**src/rtl/uart_rx_ovs_if.sv**
```systemverilog
`default_nettype none
// ============================================================================
// Module      : uart_rx_ovs_if
// Description : Receive-side delivery bus of the oversampling UART receiver:
//               held byte, status flags and the valid/ready handshake.
// Revision    : 1.0 - initial release
// ============================================================================
interface uart_rx_ovs_if;
  logic [7:0] data;
  logic       valid;
  logic       ready;
  logic       parity_error;
  logic       frame_error;
  logic       overrun;

  // Receiver side: produces the byte and flags, observes ready.
  modport master (
    output data, valid, parity_error, frame_error, overrun,
    input  ready
  );

  // Consumer side.
  modport slave (
    input  data, valid, parity_error, frame_error, overrun,
    output ready
  );
endinterface
`default_nettype wire

```
**src/rtl/uart_rx_ovs.sv**
```systemverilog
`default_nettype none
// ============================================================================
// Module      : uart_rx_ovs
// Description : UART receiver with 16x oversampling and 2-of-3 majority
//               voting at ticks 7/8/9. It supports 7/8 data bits, optional
//               odd/even/mark/space parity, and 1 or 2 stop bits. The
//               received byte is held until it is accepted, and a frame that
//               arrives while the byte is still held raises overrun.
// Revision    : 1.0 - initial release
// ============================================================================
module uart_rx_ovs #(
  parameter int unsigned DIV = 54
) (
  input  logic            clk,
  input  logic            rst,
  input  logic            rx,
  input  logic            data_size,
  input  logic            parity_en,
  input  logic [1:0]      parity_mode,
  input  logic            stop_bit_size,
  output logic            busy,
  uart_rx_ovs_if.master   bus
);

  localparam int unsigned      DIV_W   = $clog2(DIV);
  localparam logic [DIV_W-1:0] DIV_MAX = DIV_W'(DIV - 1);

  typedef enum logic [2:0] {
    IDLE   = 3'd0,
    START  = 3'd1,
    DATA   = 3'd2,
    PARITY = 3'd3,
    STOP1  = 3'd4,
    STOP2  = 3'd5
  } state_t;

  state_t           state_q, state_d;
  logic             rx_s1_q, rx_s2_q, rx_prev_q;
  logic [DIV_W-1:0] div_cnt_q, div_cnt_d;
  logic [3:0]       tick_idx_q, tick_idx_d;
  logic [2:0]       bit_cnt_q, bit_cnt_d;
  logic [7:0]       shift_q, shift_d;
  logic             s7_q, s7_d, s8_q, s8_d;
  logic             cfg_size8_q, cfg_size8_d;
  logic             cfg_par_en_q, cfg_par_en_d;
  logic [1:0]       cfg_pmode_q, cfg_pmode_d;
  logic             cfg_stop2_q, cfg_stop2_d;
  logic             par_err_q, par_err_d;
  logic             frame_err_q, frame_err_d;
  logic [7:0]       data_q, data_d;
  logic             valid_q, valid_d;
  logic             pe_out_q, pe_out_d;
  logic             fe_out_q, fe_out_d;
  logic             ovr_q, ovr_d;

  logic             tick;
  logic             maj;
  logic             start_edge;
  logic             frame_done;
  logic             final_fe;
  logic             par_exp;
  logic [7:0]       rx_byte;

  // The tick-9 sample is taken straight from the synchronizer output, so
  // the vote uses the two stored samples plus the live one.
  assign tick       = (div_cnt_q == DIV_MAX);
  assign maj        = (s7_q & s8_q) | (s7_q & rx_s2_q) | (s8_q & rx_s2_q);
  assign start_edge = rx_prev_q & ~rx_s2_q;
  assign final_fe   = frame_err_q | ~maj;
  assign rx_byte    = cfg_size8_q ? shift_q : {1'b0, shift_q[7:1]};
  assign busy       = (state_q != IDLE);

  // Expected parity bit for the latched mode, over the data bits only.
  always_comb begin
    par_exp = 1'b0;
    case (cfg_pmode_q)
      2'b11:   par_exp = ~^rx_byte;
      2'b10:   par_exp = ^rx_byte;
      2'b01:   par_exp = 1'b1;
      default: par_exp = 1'b0;
    endcase
  end

  // Frame FSM: tick generation, bit timing, sampling and shifting.
  always_comb begin
    state_d      = state_q;
    div_cnt_d    = div_cnt_q;
    tick_idx_d   = tick_idx_q;
    bit_cnt_d    = bit_cnt_q;
    shift_d      = shift_q;
    s7_d         = s7_q;
    s8_d         = s8_q;
    cfg_size8_d  = cfg_size8_q;
    cfg_par_en_d = cfg_par_en_q;
    cfg_pmode_d  = cfg_pmode_q;
    cfg_stop2_d  = cfg_stop2_q;
    par_err_d    = par_err_q;
    frame_err_d  = frame_err_q;
    frame_done   = 1'b0;

    if (state_q == IDLE) begin
      // Counters stay cleared so tick 0 starts right at the start edge.
      div_cnt_d  = '0;
      tick_idx_d = '0;
      if (start_edge) begin
        state_d      = START;
        cfg_size8_d  = data_size;
        cfg_par_en_d = parity_en;
        cfg_pmode_d  = parity_mode;
        cfg_stop2_d  = stop_bit_size;
        bit_cnt_d    = '0;
        par_err_d    = 1'b0;
        frame_err_d  = 1'b0;
      end
    end else begin
      div_cnt_d = tick ? '0 : div_cnt_q + 1'b1;
      if (tick) begin
        tick_idx_d = tick_idx_q + 4'd1;
        if (tick_idx_q == 4'd7) s7_d = rx_s2_q;
        if (tick_idx_q == 4'd8) s8_d = rx_s2_q;

        // Tick 9: the bit value is now decided.
        if (tick_idx_q == 4'd9) begin
          case (state_q)
            START:   if (maj) state_d = IDLE;
            DATA:    shift_d = {maj, shift_q[7:1]};
            PARITY:  par_err_d = (maj != par_exp);
            STOP1: begin
              frame_err_d = final_fe;
              if (!cfg_stop2_q) begin
                frame_done = 1'b1;
                state_d    = IDLE;
              end
            end
            STOP2: begin
              frame_err_d = final_fe;
              frame_done  = 1'b1;
              state_d     = IDLE;
            end
            default: state_d = IDLE;
          endcase
        end

        // Tick 15: last tick of the bit, move on to the next field.
        if (tick_idx_q == 4'd15) begin
          case (state_q)
            START:   state_d = DATA;
            DATA: begin
              if (bit_cnt_q == (cfg_size8_q ? 3'd7 : 3'd6)) begin
                state_d = cfg_par_en_q ? PARITY : STOP1;
              end else begin
                bit_cnt_d = bit_cnt_q + 3'd1;
              end
            end
            PARITY:  state_d = STOP1;
            STOP1:   state_d = STOP2;
            default: state_d = IDLE;
          endcase
        end
      end
    end
  end

  // Output holding register with overrun handling.
  always_comb begin
    data_d   = data_q;
    valid_d  = valid_q;
    pe_out_d = pe_out_q;
    fe_out_d = fe_out_q;
    ovr_d    = ovr_q;
    if (frame_done) begin
      if (valid_q && !bus.ready) begin
        // The consumer still holds the old byte: drop the new frame.
        ovr_d = 1'b1;
      end else begin
        data_d   = rx_byte;
        pe_out_d = par_err_q;
        fe_out_d = final_fe;
        valid_d  = 1'b1;
        ovr_d    = 1'b0;
      end
    end else if (valid_q && bus.ready) begin
      valid_d = 1'b0;
      ovr_d   = 1'b0;
    end
  end

  // State registers; synchronizer flops reset to the idle line level.
  always_ff @(posedge clk) begin
    if (rst) begin
      rx_s1_q      <= 1'b1;
      rx_s2_q      <= 1'b1;
      rx_prev_q    <= 1'b1;
      state_q      <= IDLE;
      div_cnt_q    <= '0;
      tick_idx_q   <= '0;
      bit_cnt_q    <= '0;
      shift_q      <= '0;
      s7_q         <= 1'b1;
      s8_q         <= 1'b1;
      cfg_size8_q  <= 1'b0;
      cfg_par_en_q <= 1'b0;
      cfg_pmode_q  <= '0;
      cfg_stop2_q  <= 1'b0;
      par_err_q    <= 1'b0;
      frame_err_q  <= 1'b0;
      data_q       <= 8'h00;
      valid_q      <= 1'b0;
      pe_out_q     <= 1'b0;
      fe_out_q     <= 1'b0;
      ovr_q        <= 1'b0;
    end else begin
      rx_s1_q      <= rx;
      rx_s2_q      <= rx_s1_q;
      rx_prev_q    <= rx_s2_q;
      state_q      <= state_d;
      div_cnt_q    <= div_cnt_d;
      tick_idx_q   <= tick_idx_d;
      bit_cnt_q    <= bit_cnt_d;
      shift_q      <= shift_d;
      s7_q         <= s7_d;
      s8_q         <= s8_d;
      cfg_size8_q  <= cfg_size8_d;
      cfg_par_en_q <= cfg_par_en_d;
      cfg_pmode_q  <= cfg_pmode_d;
      cfg_stop2_q  <= cfg_stop2_d;
      par_err_q    <= par_err_d;
      frame_err_q  <= frame_err_d;
      data_q       <= data_d;
      valid_q      <= valid_d;
      pe_out_q     <= pe_out_d;
      fe_out_q     <= fe_out_d;
      ovr_q        <= ovr_d;
    end
  end

  assign bus.data         = data_q;
  assign bus.valid        = valid_q;
  assign bus.parity_error = pe_out_q;
  assign bus.frame_error  = fe_out_q;
  assign bus.overrun      = ovr_q;

endmodule
`default_nettype wire
```
**src/flat_wrapper.sv**
```systemverilog
// flat-port wrapper written by rule: the top's interface ports become plain ports
module uart_rx_ovs_flat 
#(
  parameter int unsigned DIV = 54
)
  (clk, rst, rx, data_size, parity_en, parity_mode, stop_bit_size, busy, bus_data, bus_valid, bus_parity_error, bus_frame_error, bus_overrun, bus_ready);
  uart_rx_ovs_if bus_i ();
  input  logic clk;
  input  logic rst;
  input  logic rx;
  input  logic data_size;
  input  logic parity_en;
  input  logic [1:0] parity_mode;
  input  logic stop_bit_size;
  output logic busy;
  output wire logic [$bits(bus_i.data)-1:0] bus_data;
  output wire logic [$bits(bus_i.valid)-1:0] bus_valid;
  output wire logic [$bits(bus_i.parity_error)-1:0] bus_parity_error;
  output wire logic [$bits(bus_i.frame_error)-1:0] bus_frame_error;
  output wire logic [$bits(bus_i.overrun)-1:0] bus_overrun;
  input wire logic [$bits(bus_i.ready)-1:0] bus_ready;
  assign bus_data = bus_i.data;
  assign bus_valid = bus_i.valid;
  assign bus_parity_error = bus_i.parity_error;
  assign bus_frame_error = bus_i.frame_error;
  assign bus_overrun = bus_i.overrun;
  assign bus_i.ready = bus_ready;
  uart_rx_ovs #(.DIV(DIV)) u_core (.clk(clk), .rst(rst), .rx(rx), .data_size(data_size), .parity_en(parity_en), .parity_mode(parity_mode), .stop_bit_size(stop_bit_size), .busy(busy), .bus(bus_i));
endmodule
```
**config.mk**
```make
export PLATFORM = asap7
export DESIGN_NAME = uart_rx_ovs_flat
export DESIGN_NICKNAME = d
export VERILOG_FILES = /design/src/rtl/uart_rx_ovs_if.sv /design/src/rtl/uart_rx_ovs.sv /design/src/flat_wrapper.sv
export SDC_FILE = /design/constraint.sdc
export NUM_CORES = 1
export LEC_CHECK = 0
export ABC_AREA = 1
export BUFFER_PORTS_ARGS = -buffer_cell BUFx4_ASAP7_75t_R
export CAP_MARGIN = 10
export CORE_AREA = 1.2 1.2 9.4 9.6
export CORNER = BC
export DETAILED_ROUTE_END_ITERATION = 6
export DIE_AREA = 0 0 10.6 10.8
export PLACE_DENSITY = 0.78
export SETUP_SLACK_MARGIN = 15.0
export SLEW_MARGIN = 0
export SYNTH_ARGS = -nofsm -noshare
export SYNTH_HDL_FRONTEND = slang
export SYNTH_SLANG_ARGS = --single-unit
```
**constraint.sdc**
```tcl
# times in ps, capacitances in fF
create_clock -name clk -period 425 [get_ports clk]
set_clock_uncertainty 10 [all_clocks]
set_input_delay 63.75 -clock clk [delete_from_list [all_inputs] [get_ports clk]]
set_output_delay 63.75 -clock clk [all_outputs]
set_load 1 [all_outputs]
```
==> results of run 1 <==
final cells by class:
cell class | instances | area [um^2]
flip-flops and latches | 48 | 14.00
multi-input cells | 195 | 21.11
clock buffers | 8 | 1.356
well taps | 60 | 1.750
repair buffers | 21 | 2.143
fillers | 355 | 23.24
inverters | 54 | 2.449
Yosys cell counts, types with 3 or more instances:
cell | instances | share of area [%]
DFFHQNx1 | 48 | 36
AND5x1 | 7 | 2.1
BUFx6f | 5 | 1.9
AND3x4 | 3 | 1.6
BUFx2 | 5 | 0.94
OAI21x1 | 9 | 2.7
NAND2x1 | 28 | 6.3
AND2x2 | 8 | 1.8
AO21x1 | 25 | 5.6
AND3x1 | 18 | 4.1
INVx2 | 4 | 0.60
AOI211x1 | 7 | 3.2
OA21x2 | 23 | 6.0
INVx1 | 49 | 5.5
XOR2x2 | 10 | 4.1
NOR2x1 | 17 | 3.8
AOI21x1 | 20 | 6.0
worst max-delay path by stage:
stage,startpoint,endpoint,slack (ps),cells after the start
after floorplan,u_core.state_q[2],u_core.bus.overrun,212,7
after global placement,u_core.cfg_size8_q,u_core.bit_cnt_q[1],170,9
after detailed placement,u_core.cfg_size8_q,u_core.bit_cnt_q[1],166,9
after CTS,u_core.state_q[1],busy,161,3
after global routing,u_core.state_q[1],busy,152,3
final,u_core.state_q[1],busy,159,3
routing by layer:
| metal | vias to the layer above | GRT usage, % |
|---|---|---|
| M7 | - | 0 |
| M6 | 0 | 0 |
| M5 | 0 | 2.809 |
| M4 | 22 | 1.630 |
| M3 | 96 | 15.64 |
| M2 | 1355 | 15.25 |
| M1 | 1047 | - |
where the power goes:
part	total, mW	internal (mW)	switching, mW
registers	0.175	0.172	0.00317
clock network	0.144	0.0846	0.0591
logic	0.0366	0.0169	0.0196
worst register-to-register path, stage delays in order, from the launching register on:
cell and delay [ps]:
DFFHQNx1 80, INVx2 30, NAND2x1 17, NAND2x1 11
XOR2x2 28, XNOR2x2 28, NOR2x1 12, INVx1 9
AOI21x1 10, OAI21x1 8, AOI21x1 9
cells in the final DEF (no fill, tap or decap), types with 10 or more instances in the layout:
cell type   n
AND3x1     18
AO21x1     25
AOI21x1    20
BUFx4      21
DFFHQNx1   48
INVx1      49
NAND2x1    28
NOR2x1     17
OA21x2     23
XOR2x2     10
kinds of logic after synthesis:
kind of cell,after synthesis,synth area share (%)
compound gates,87,24.39
simple gates,95,24.65
flops,48,36.02
xor+xnor,12,4.953
fa+ha+maj,1,0.3377
buf+inv,66,9.644
stage by stage:
stage / setup WS, ps / instances
detailed placement: 165.9 / 378
finish: 159.1 / 386
global placement: 170.2 / 378
floorplan: 212.1 / 309
global route: 152.1 / 386
CTS: 160.7 / 386
flip-flops by register name, summed over array words and instances, names as in the netlist, 2 cells and up:
name                count
u_core.div_cnt_q        6
u_core.shift_q          8
u_core.cfg_pmode_q      2
u_core.bus.data         8
u_core.bit_cnt_q        3
u_core.tick_idx_q       4
u_core.state_q          3
==> results.txt, run 1 <==
Total Routing Usage GR - 7.301%
Fmax - 3.760 GHz
Die H - 10.80 um
Synth Warn # - 1
Worst reg2reg path depth - 10
Worst skew pair latency - 43 ps
# clock sinks - 48
Cells on Worst Hold Path - 1
Initial Util - 58.83%
Max cap viols - 0
M4 WL - 44 um
Post-cts sizing count - 0
Worst path arrival time - 192 ps
Mapped cell area - 38.86 um^2
Port Buffers - 21
RSZ-0062 raised after global routing - no
Hold_ws - 22.81 ps
HP Start - u_core.rx_s1_q
CTS tree - built
Antenna cell count - 0
Uppermost routed layer - M5
Main flop type after synthesis - DFFHQNx1
Vias post-DR - 2520
R2R setup slack - 164 ps
Crit Path Category - reg2out
1st-pass router iterations - 5
First-pass GRT wire length - 1075 um
Core Box Area - 66.05 um^2
Setup TNS - 0 ps
Kind of end point of the critical path - output pin
Die width - 10.60 um
Pwr/cell area - 8302 nW/um^2
Crit-path cells - AND3x4 > INVx1 > BUFx4
Wire per inst - 1.687 um
Die area - 114.5 um^2
Req. time, crit path - 351 ps
Syn Inst Count - 309
Synth Register Bits - 48
Post-synthesis net count - 318
Async S/R FF share, synth - 0%
Initial DRC count - 43
Min Tclk post-route - 265.9 ps
Critical path's largest stage delay - 60 ps
Area grow syn2layout - 10.17%
Clk root buf - BUFx2
Total gr overflow - 0
CP Max Fanout - 8
Bufs and invs on worst path - 2
M2 wire length - 252 um
Synth Area per Inst - 0.1257 um^2
Final WL - 651 um
Num CTS Buffers - 5
Post-route cell area - 42.81 um^2
Placement-stage cell area - 41.45 um^2
Vias in the first global route - 2411
Final Cycle Share - 62.57%
Largest net degree at the start of global routing - 27
CP Launch Type - register
Slew Limit Headroom - 69.83%
Cell Rows - 30
Post-synthesis sequential area ratio - 36.02%
Post-CTS setup buffers - 0
Worst-case clock buffer depth - 2
Clock transition at path regs - 33 ps
# IOs - 22
Leakage power - 27.18 nW
Quantity of hold-fixing buffers added after cts - 0
Status - complete, no violations
Vias per cell - 6.528
Gp weighted congestion - 0.5538
Layout Utilization - 64.81%
WL M3 - 328 um
Hold Path Class - reg2reg
DRT antenna net count - 0
# nets final - 334
Final Hold Violating Endpoints - 0
FF-to-FF End - u_core.par_err_q
HPWL Detailed - 485.6 um
Final setup vio count - 0
Total power - 0.3554 mW
Slew Viols, Final - 0
Layout cell share with drive strength beyond 1 - 27.61%
Delay-heaviest family, CP - flip-flops
Worst Hold Endpoint - u_core.rx_s2_q
Worst path slowest cell - DFFHQNx1
RR Startpoint - u_core.cfg_size8_q
# DRC - 0
Unique masters post-synth - 35
IR drop worst, VDD - 3.861 mV
Worst-Margin Slew - 96.56 ps
H-Tree Depth - 2
Power figures use the tool's default switching activity.
==> run 2, diff against run 1 <==
==> constraint.sdc (replaced) <==
# times in ps, capacitances in fF
create_clock -name clk -period 267 [get_ports clk]
set_clock_uncertainty 10 [all_clocks]
set_input_delay 40.05 -clock clk [delete_from_list [all_inputs] [get_ports clk]]
set_output_delay 40.05 -clock clk [all_outputs]
set_load 1 [all_outputs]
==> results.txt, run 2 (same netlist as run 1, synthesis figures left out) <==
HPWL Detailed - 468.4 um
Pre-CTS setup slack - 28.66 ps
Quantity of hold-fixing buffers added after cts - 0
Setup TNS - 0 ps
Worst-case clock buffer depth - 2
Largest net degree at the start of global routing - 20
Layout Utilization - 64.68%
Slew Viols, Final - 0
Hold Path Class - in2reg
First-pass GRT wire length - 1044 um
Worst path slowest cell - DFFHQNx1
Cells after DPL - 381
Worst skew pair latency - 42 ps
Worst reg2reg path depth - 8
Cell Rows - 30
CP Launch Point - u_core.div_cnt_q[0]
Layout cell share with drive strength beyond 1 - 28.57%
Final Hold Violating Endpoints - 0
Leakage power - 27.09 nW
Crit-path cells - INVx2 > AND4x2 > NAND2x2 > NOR2x2 > AND3x2 > INVx3 > AO21x1 > AOI21x1
Clock transition at path regs - 32 ps
Final WL - 610 um
# nets final - 337
H-Tree Depth - 2
Worst path arrival time - 256 ps
R2R setup slack - 32 ps
Non-filler cells, final - 389
Wire per inst - 1.568 um
Num CTS Buffers - 5
Most common cell after layout, fill and taps aside - INVx1
Port Buffers - 21
Initial DRC count - 39
Hold_ws - 2.835 ps
Gp weighted congestion - 0.5587
Pwr/cell area - 12080 nW/um^2
Clk root buf - BUFx2
Core Box Area - 66.05 um^2
DRT antenna net count - 0
# DRC - 0
Critical path capture point - u_core.shift_q[3]
IR drop worst, VDD - 3.083 mV
1st-pass router iterations - 4
Crit Path Category - reg2reg
Antenna cell count - 0
# clock sinks - 48
Min Tclk post-route - 234.9 ps
Total Routing Usage GR - 6.983%
Die area - 114.5 um^2
Final WS setup - 32.12 ps
CP Max Fanout - 12
CTS tree - built
Total gr overflow - 0
Status - complete, no violations
Vias in the first global route - 2377
Worst-Margin Slew - 92.88 ps
Die width - 10.60 um
Final setup vio count - 0
Initial Util - 58.83%
RSZ-0062 raised after global routing - no
Die H - 10.80 um
Final Cycle Share - 87.97%
Most frequent cells in the layout - INVx1 (49), DFFHQNx1 (48), NAND2x1 (28)
Fmax - 4.258 GHz
Vias post-DR - 2570
Critical path's largest stage delay - 53 ps
Vias per cell - 6.607
Cells on Worst Hold Path - 2
Fillers - 370
Slew Limit Headroom - 70.97%
Req. time, crit path - 288 ps
# IOs - 22
Area grow syn2layout - 9.943%
RR Startpoint - u_core.div_cnt_q[0]
FF-to-FF End - u_core.shift_q[3]
Kind of end point of the critical path - register
Max cap viols - 0
CP Launch Type - register
==> run 2: where the power goes <==
group	internal [mW]	switching [mW]
Clock	0.0892	0.0894
Combinational	0.0274	0.0325
Sequential	0.274	0.00359
==> run 2: worst min-delay path by stage <==
| stage | start | endpoint |
|---|---|---|
| 6_report | rst | u_core.bit_cnt_q[0] |
| 5_1_grt | rst | u_core.bit_cnt_q[0] |
| 4_1_cts | rst | u_core.state_q[0] |
| 3_5_place_dp | u_core.rx_s1_q | u_core.rx_s2_q |
| 3_3_place_gp | u_core.rx_s1_q | u_core.rx_s2_q |
| 2_1_floorplan | u_core.rx_s1_q | u_core.rx_s2_q |
==> run 2: what timing repair did <==
action / 4_1_cts / 5_1_grt
endpoints found under the setup margin: 0 / 2
setup buffers: 0 / 0
gates resized for setup: 0 / 1
==> run 2: per-stage QoR <==
stage,area [um^2],power (mW)
after CTS,42.70,0.5162
after floorplan,38.86,0.3409
after global routing,42.72,0.5278
after global placement,41.71,0.3475
after detailed placement,41.71,0.3478
final,42.72,0.5159
==> run 2: critical path: cells and delay by family (launching register included) <==
| family | cells | cell delay (ps) |
|---|---|---|
| AO/OA/AOI/OAI | 2 | 30 |
| buffers and inverters | 2 | 24 |
| flip-flops | 1 | 53 |
| AND/OR/NAND/NOR | 4 | 103 |
==> run 2: final cells by class <==
type / count / area, um^2 / area share, %
Sequential cell: 48 / 14.00 / 32.76
Timing Repair Buffer: 24 / 2.406 / 5.631
Multi-Input combinational cell: 195 / 21.13 / 49.45
Tap cell: 60 / 1.750 / 4.096
Clock buffer: 8 / 0.9914 / 2.321
Inverter: 54 / 2.449 / 5.734
==> run 2: routing by layer <==
metal | vias up | global-route usage [%] | wire [um]
M1 | 1053 | - | -
M2 | 1376 | 16.15 | 245
M3 | 123 | 14.05 | 294
M4 | 18 | 1.736 | 52
M5 | 0 | 1.910 | 18
M6 | 0 | 0 | 0
M7 | - | 0 | 0
==> run 3, diff against run 2 <==
--- a/config.mk
+++ b/config.mk
@@ -12,6 +12,7 @@
 export CORNER = BC
 export DETAILED_ROUTE_END_ITERATION = 6
 export DIE_AREA = 0 0 10.6 10.8
+export GPL_TIMING_DRIVEN = 0
 export PLACE_DENSITY = 0.78
 export SETUP_SLACK_MARGIN = 15.0
 export SLEW_MARGIN = 0
==> constraint.sdc (replaced) <==
# times in ps, capacitances in fF
create_clock -name clk -period 262 [get_ports clk]
set_clock_uncertainty 10 [all_clocks]
set_input_delay 39.3 -clock clk [delete_from_list [all_inputs] [get_ports clk]]
set_output_delay 39.3 -clock clk [all_outputs]
set_load 1 [all_outputs]
==> results.txt, run 3 (same netlist as run 1, synthesis figures left out) <==
Status - complete, no violations
Antenna cell count - 0
First-pass GRT wire length - 1029 um
Gp weighted congestion - 0.5452
Quantity of hold-fixing buffers added after cts - 0
CP Launch Type - register
Max cap viols - 0
Slew Viols, Final - 0
Vias post-DR - 2517
WL M3 - 311 um
RSZ-0062 raised after global routing - no
Worst-Margin Slew - 49.44 ps
Final Cycle Share - 90.47%
Total Routing Usage GR - 6.910%
Layout cell share with drive strength beyond 1 - 30.27%
Hold Path Class - in2reg
Worst-case clock buffer depth - 2
Vias per cell - 6.340
Core Box Area - 66.05 um^2
Fmax - 4.219 GHz
# clock sinks - 48
Largest net degree at the start of global routing - 16
CP Max Fanout - 8
Setup TNS - 0 ps
Worst path slowest cell - DFFHQNx2
# DRC - 0
Clock transition at path regs - 33 ps
Final WL - 630 um
# IOs - 22
Port Buffers - 20
Total gr overflow - 0
Num CTS Buffers - 5
Crit Path Category - reg2out
Final Hold Violating Endpoints - 0
Slew Limit Headroom - 84.55%
Pwr/cell area - 12480 nW/um^2
Initial Util - 58.83%
# nets final - 345
M2 wire length - 262 um
M4 WL - 41 um
Post-route cell area - 43.77 um^2
H-Tree Depth - 2
CTS tree - built
Worst skew pair latency - 43 ps
1st-pass router iterations - 3
Die area - 114.5 um^2
Kind of end point of the critical path - output pin
Critical path's largest stage delay - 57 ps
Hold_ws - 3.732 ps
IR drop worst, VDD - 2.704 mV
Most common cell after layout, fill and taps aside - INVx1
Layout Utilization - 66.27%
Final setup vio count - 0
Leakage power - 28.66 nW
Wire per inst - 1.587 um
Uppermost routed layer - M5
Vias in the first global route - 2357
Worst path arrival time - 188 ps
Crit-path cells - AND3x4 > BUFx6f > INVx1 > BUFx4
HPWL Detailed - 482.1 um
Req. time, crit path - 213 ps
Most frequent cells in the layout - INVx1 (49), DFFHQNx1 (47), NAND2x1 (28)
Placement-stage cell area - 42.65 um^2
Die width - 10.60 um
Min Tclk post-route - 237.0 ps
Area grow syn2layout - 12.64%
Die H - 10.80 um
DRT antenna net count - 0
Clk root buf - BUFx2
Cell Rows - 30
Initial DRC count - 30
-- run 3: power by group --
| group | internal (mW) | leakage [nW] | switching [mW] |
|---|---|---|---|
| logic | 0.0302 | 19.9 | 0.0339 |
| registers | 0.279 | 7.77 | 0.00396 |
| clock network | 0.105 | 0.951 | 0.0937 |
| total | 0.415 | 28.7 | 0.131 |
-- run 3: per-layer routing --
layer | GRT usage (%) | vias to the layer above
M2 | 16.10 | 1341
M4 | 1.878 | 15
M7 | 0 | -
M6 | 0 | 0
M1 | - | 1069
M3 | 13.77 | 92
M5 | 1.723 | 0
-- run 3: per-stage QoR --
| step | setup WS [ps] | power, mW | cells |
|---|---|---|---|
| floorplan | 49.08 | 0.3474 | 309 |
| global placement | 38.49 | 0.3574 | 389 |
| detailed placement | 36.46 | 0.3576 | 389 |
| CTS | 21.58 | 0.5469 | 397 |
| global route | 18.02 | 0.5576 | 397 |
| finish | 24.96 | 0.5462 | 397 |
-- run 3: worst max-delay path: cells and delay by family (launching register included) --
family	cells	cell delay, ps
buffers and inverters	3	60
flip-flops	1	57
AND/OR/NAND/NOR	1	27
-- run 3: area by class of cell --
class | instances | area, um^2
plain buffers | 12 | 1.298
well taps | 60 | 1.750
fillers | 345 | 22.28
clock inverters | 1 | 0.07290
repair buffers | 20 | 2.041
multi-input cells | 195 | 21.11
inverters | 54 | 2.449
clock buffers | 7 | 1.035
flip-flops and latches | 48 | 14.01
-- run 3: final timing paths --
| path | depth (start not counted) | end | startpoint | slack, ps |
|---|---|---|---|---|
| worst max-delay path | 4 | busy | u_core.state_q[2] | 25 |
| worst min-delay path | 2 | u_core.cfg_stop2_q | stop_bit_size | 4 |
| worst max register to register | 10 | u_core.par_err_q | u_core.cfg_size8_q | 34 |
| worst min register to register | 1 | u_core.rx_s2_q | u_core.rx_s1_q | 19 |
-- run 3: what timing repair did --
item / 4_1_cts / 5_1_grt
setup endpoints to repair: 0 / 1
hold endpoints to repair: 0 / 0
resized for setup: 0 / 1
setup buffers: 0 / 0
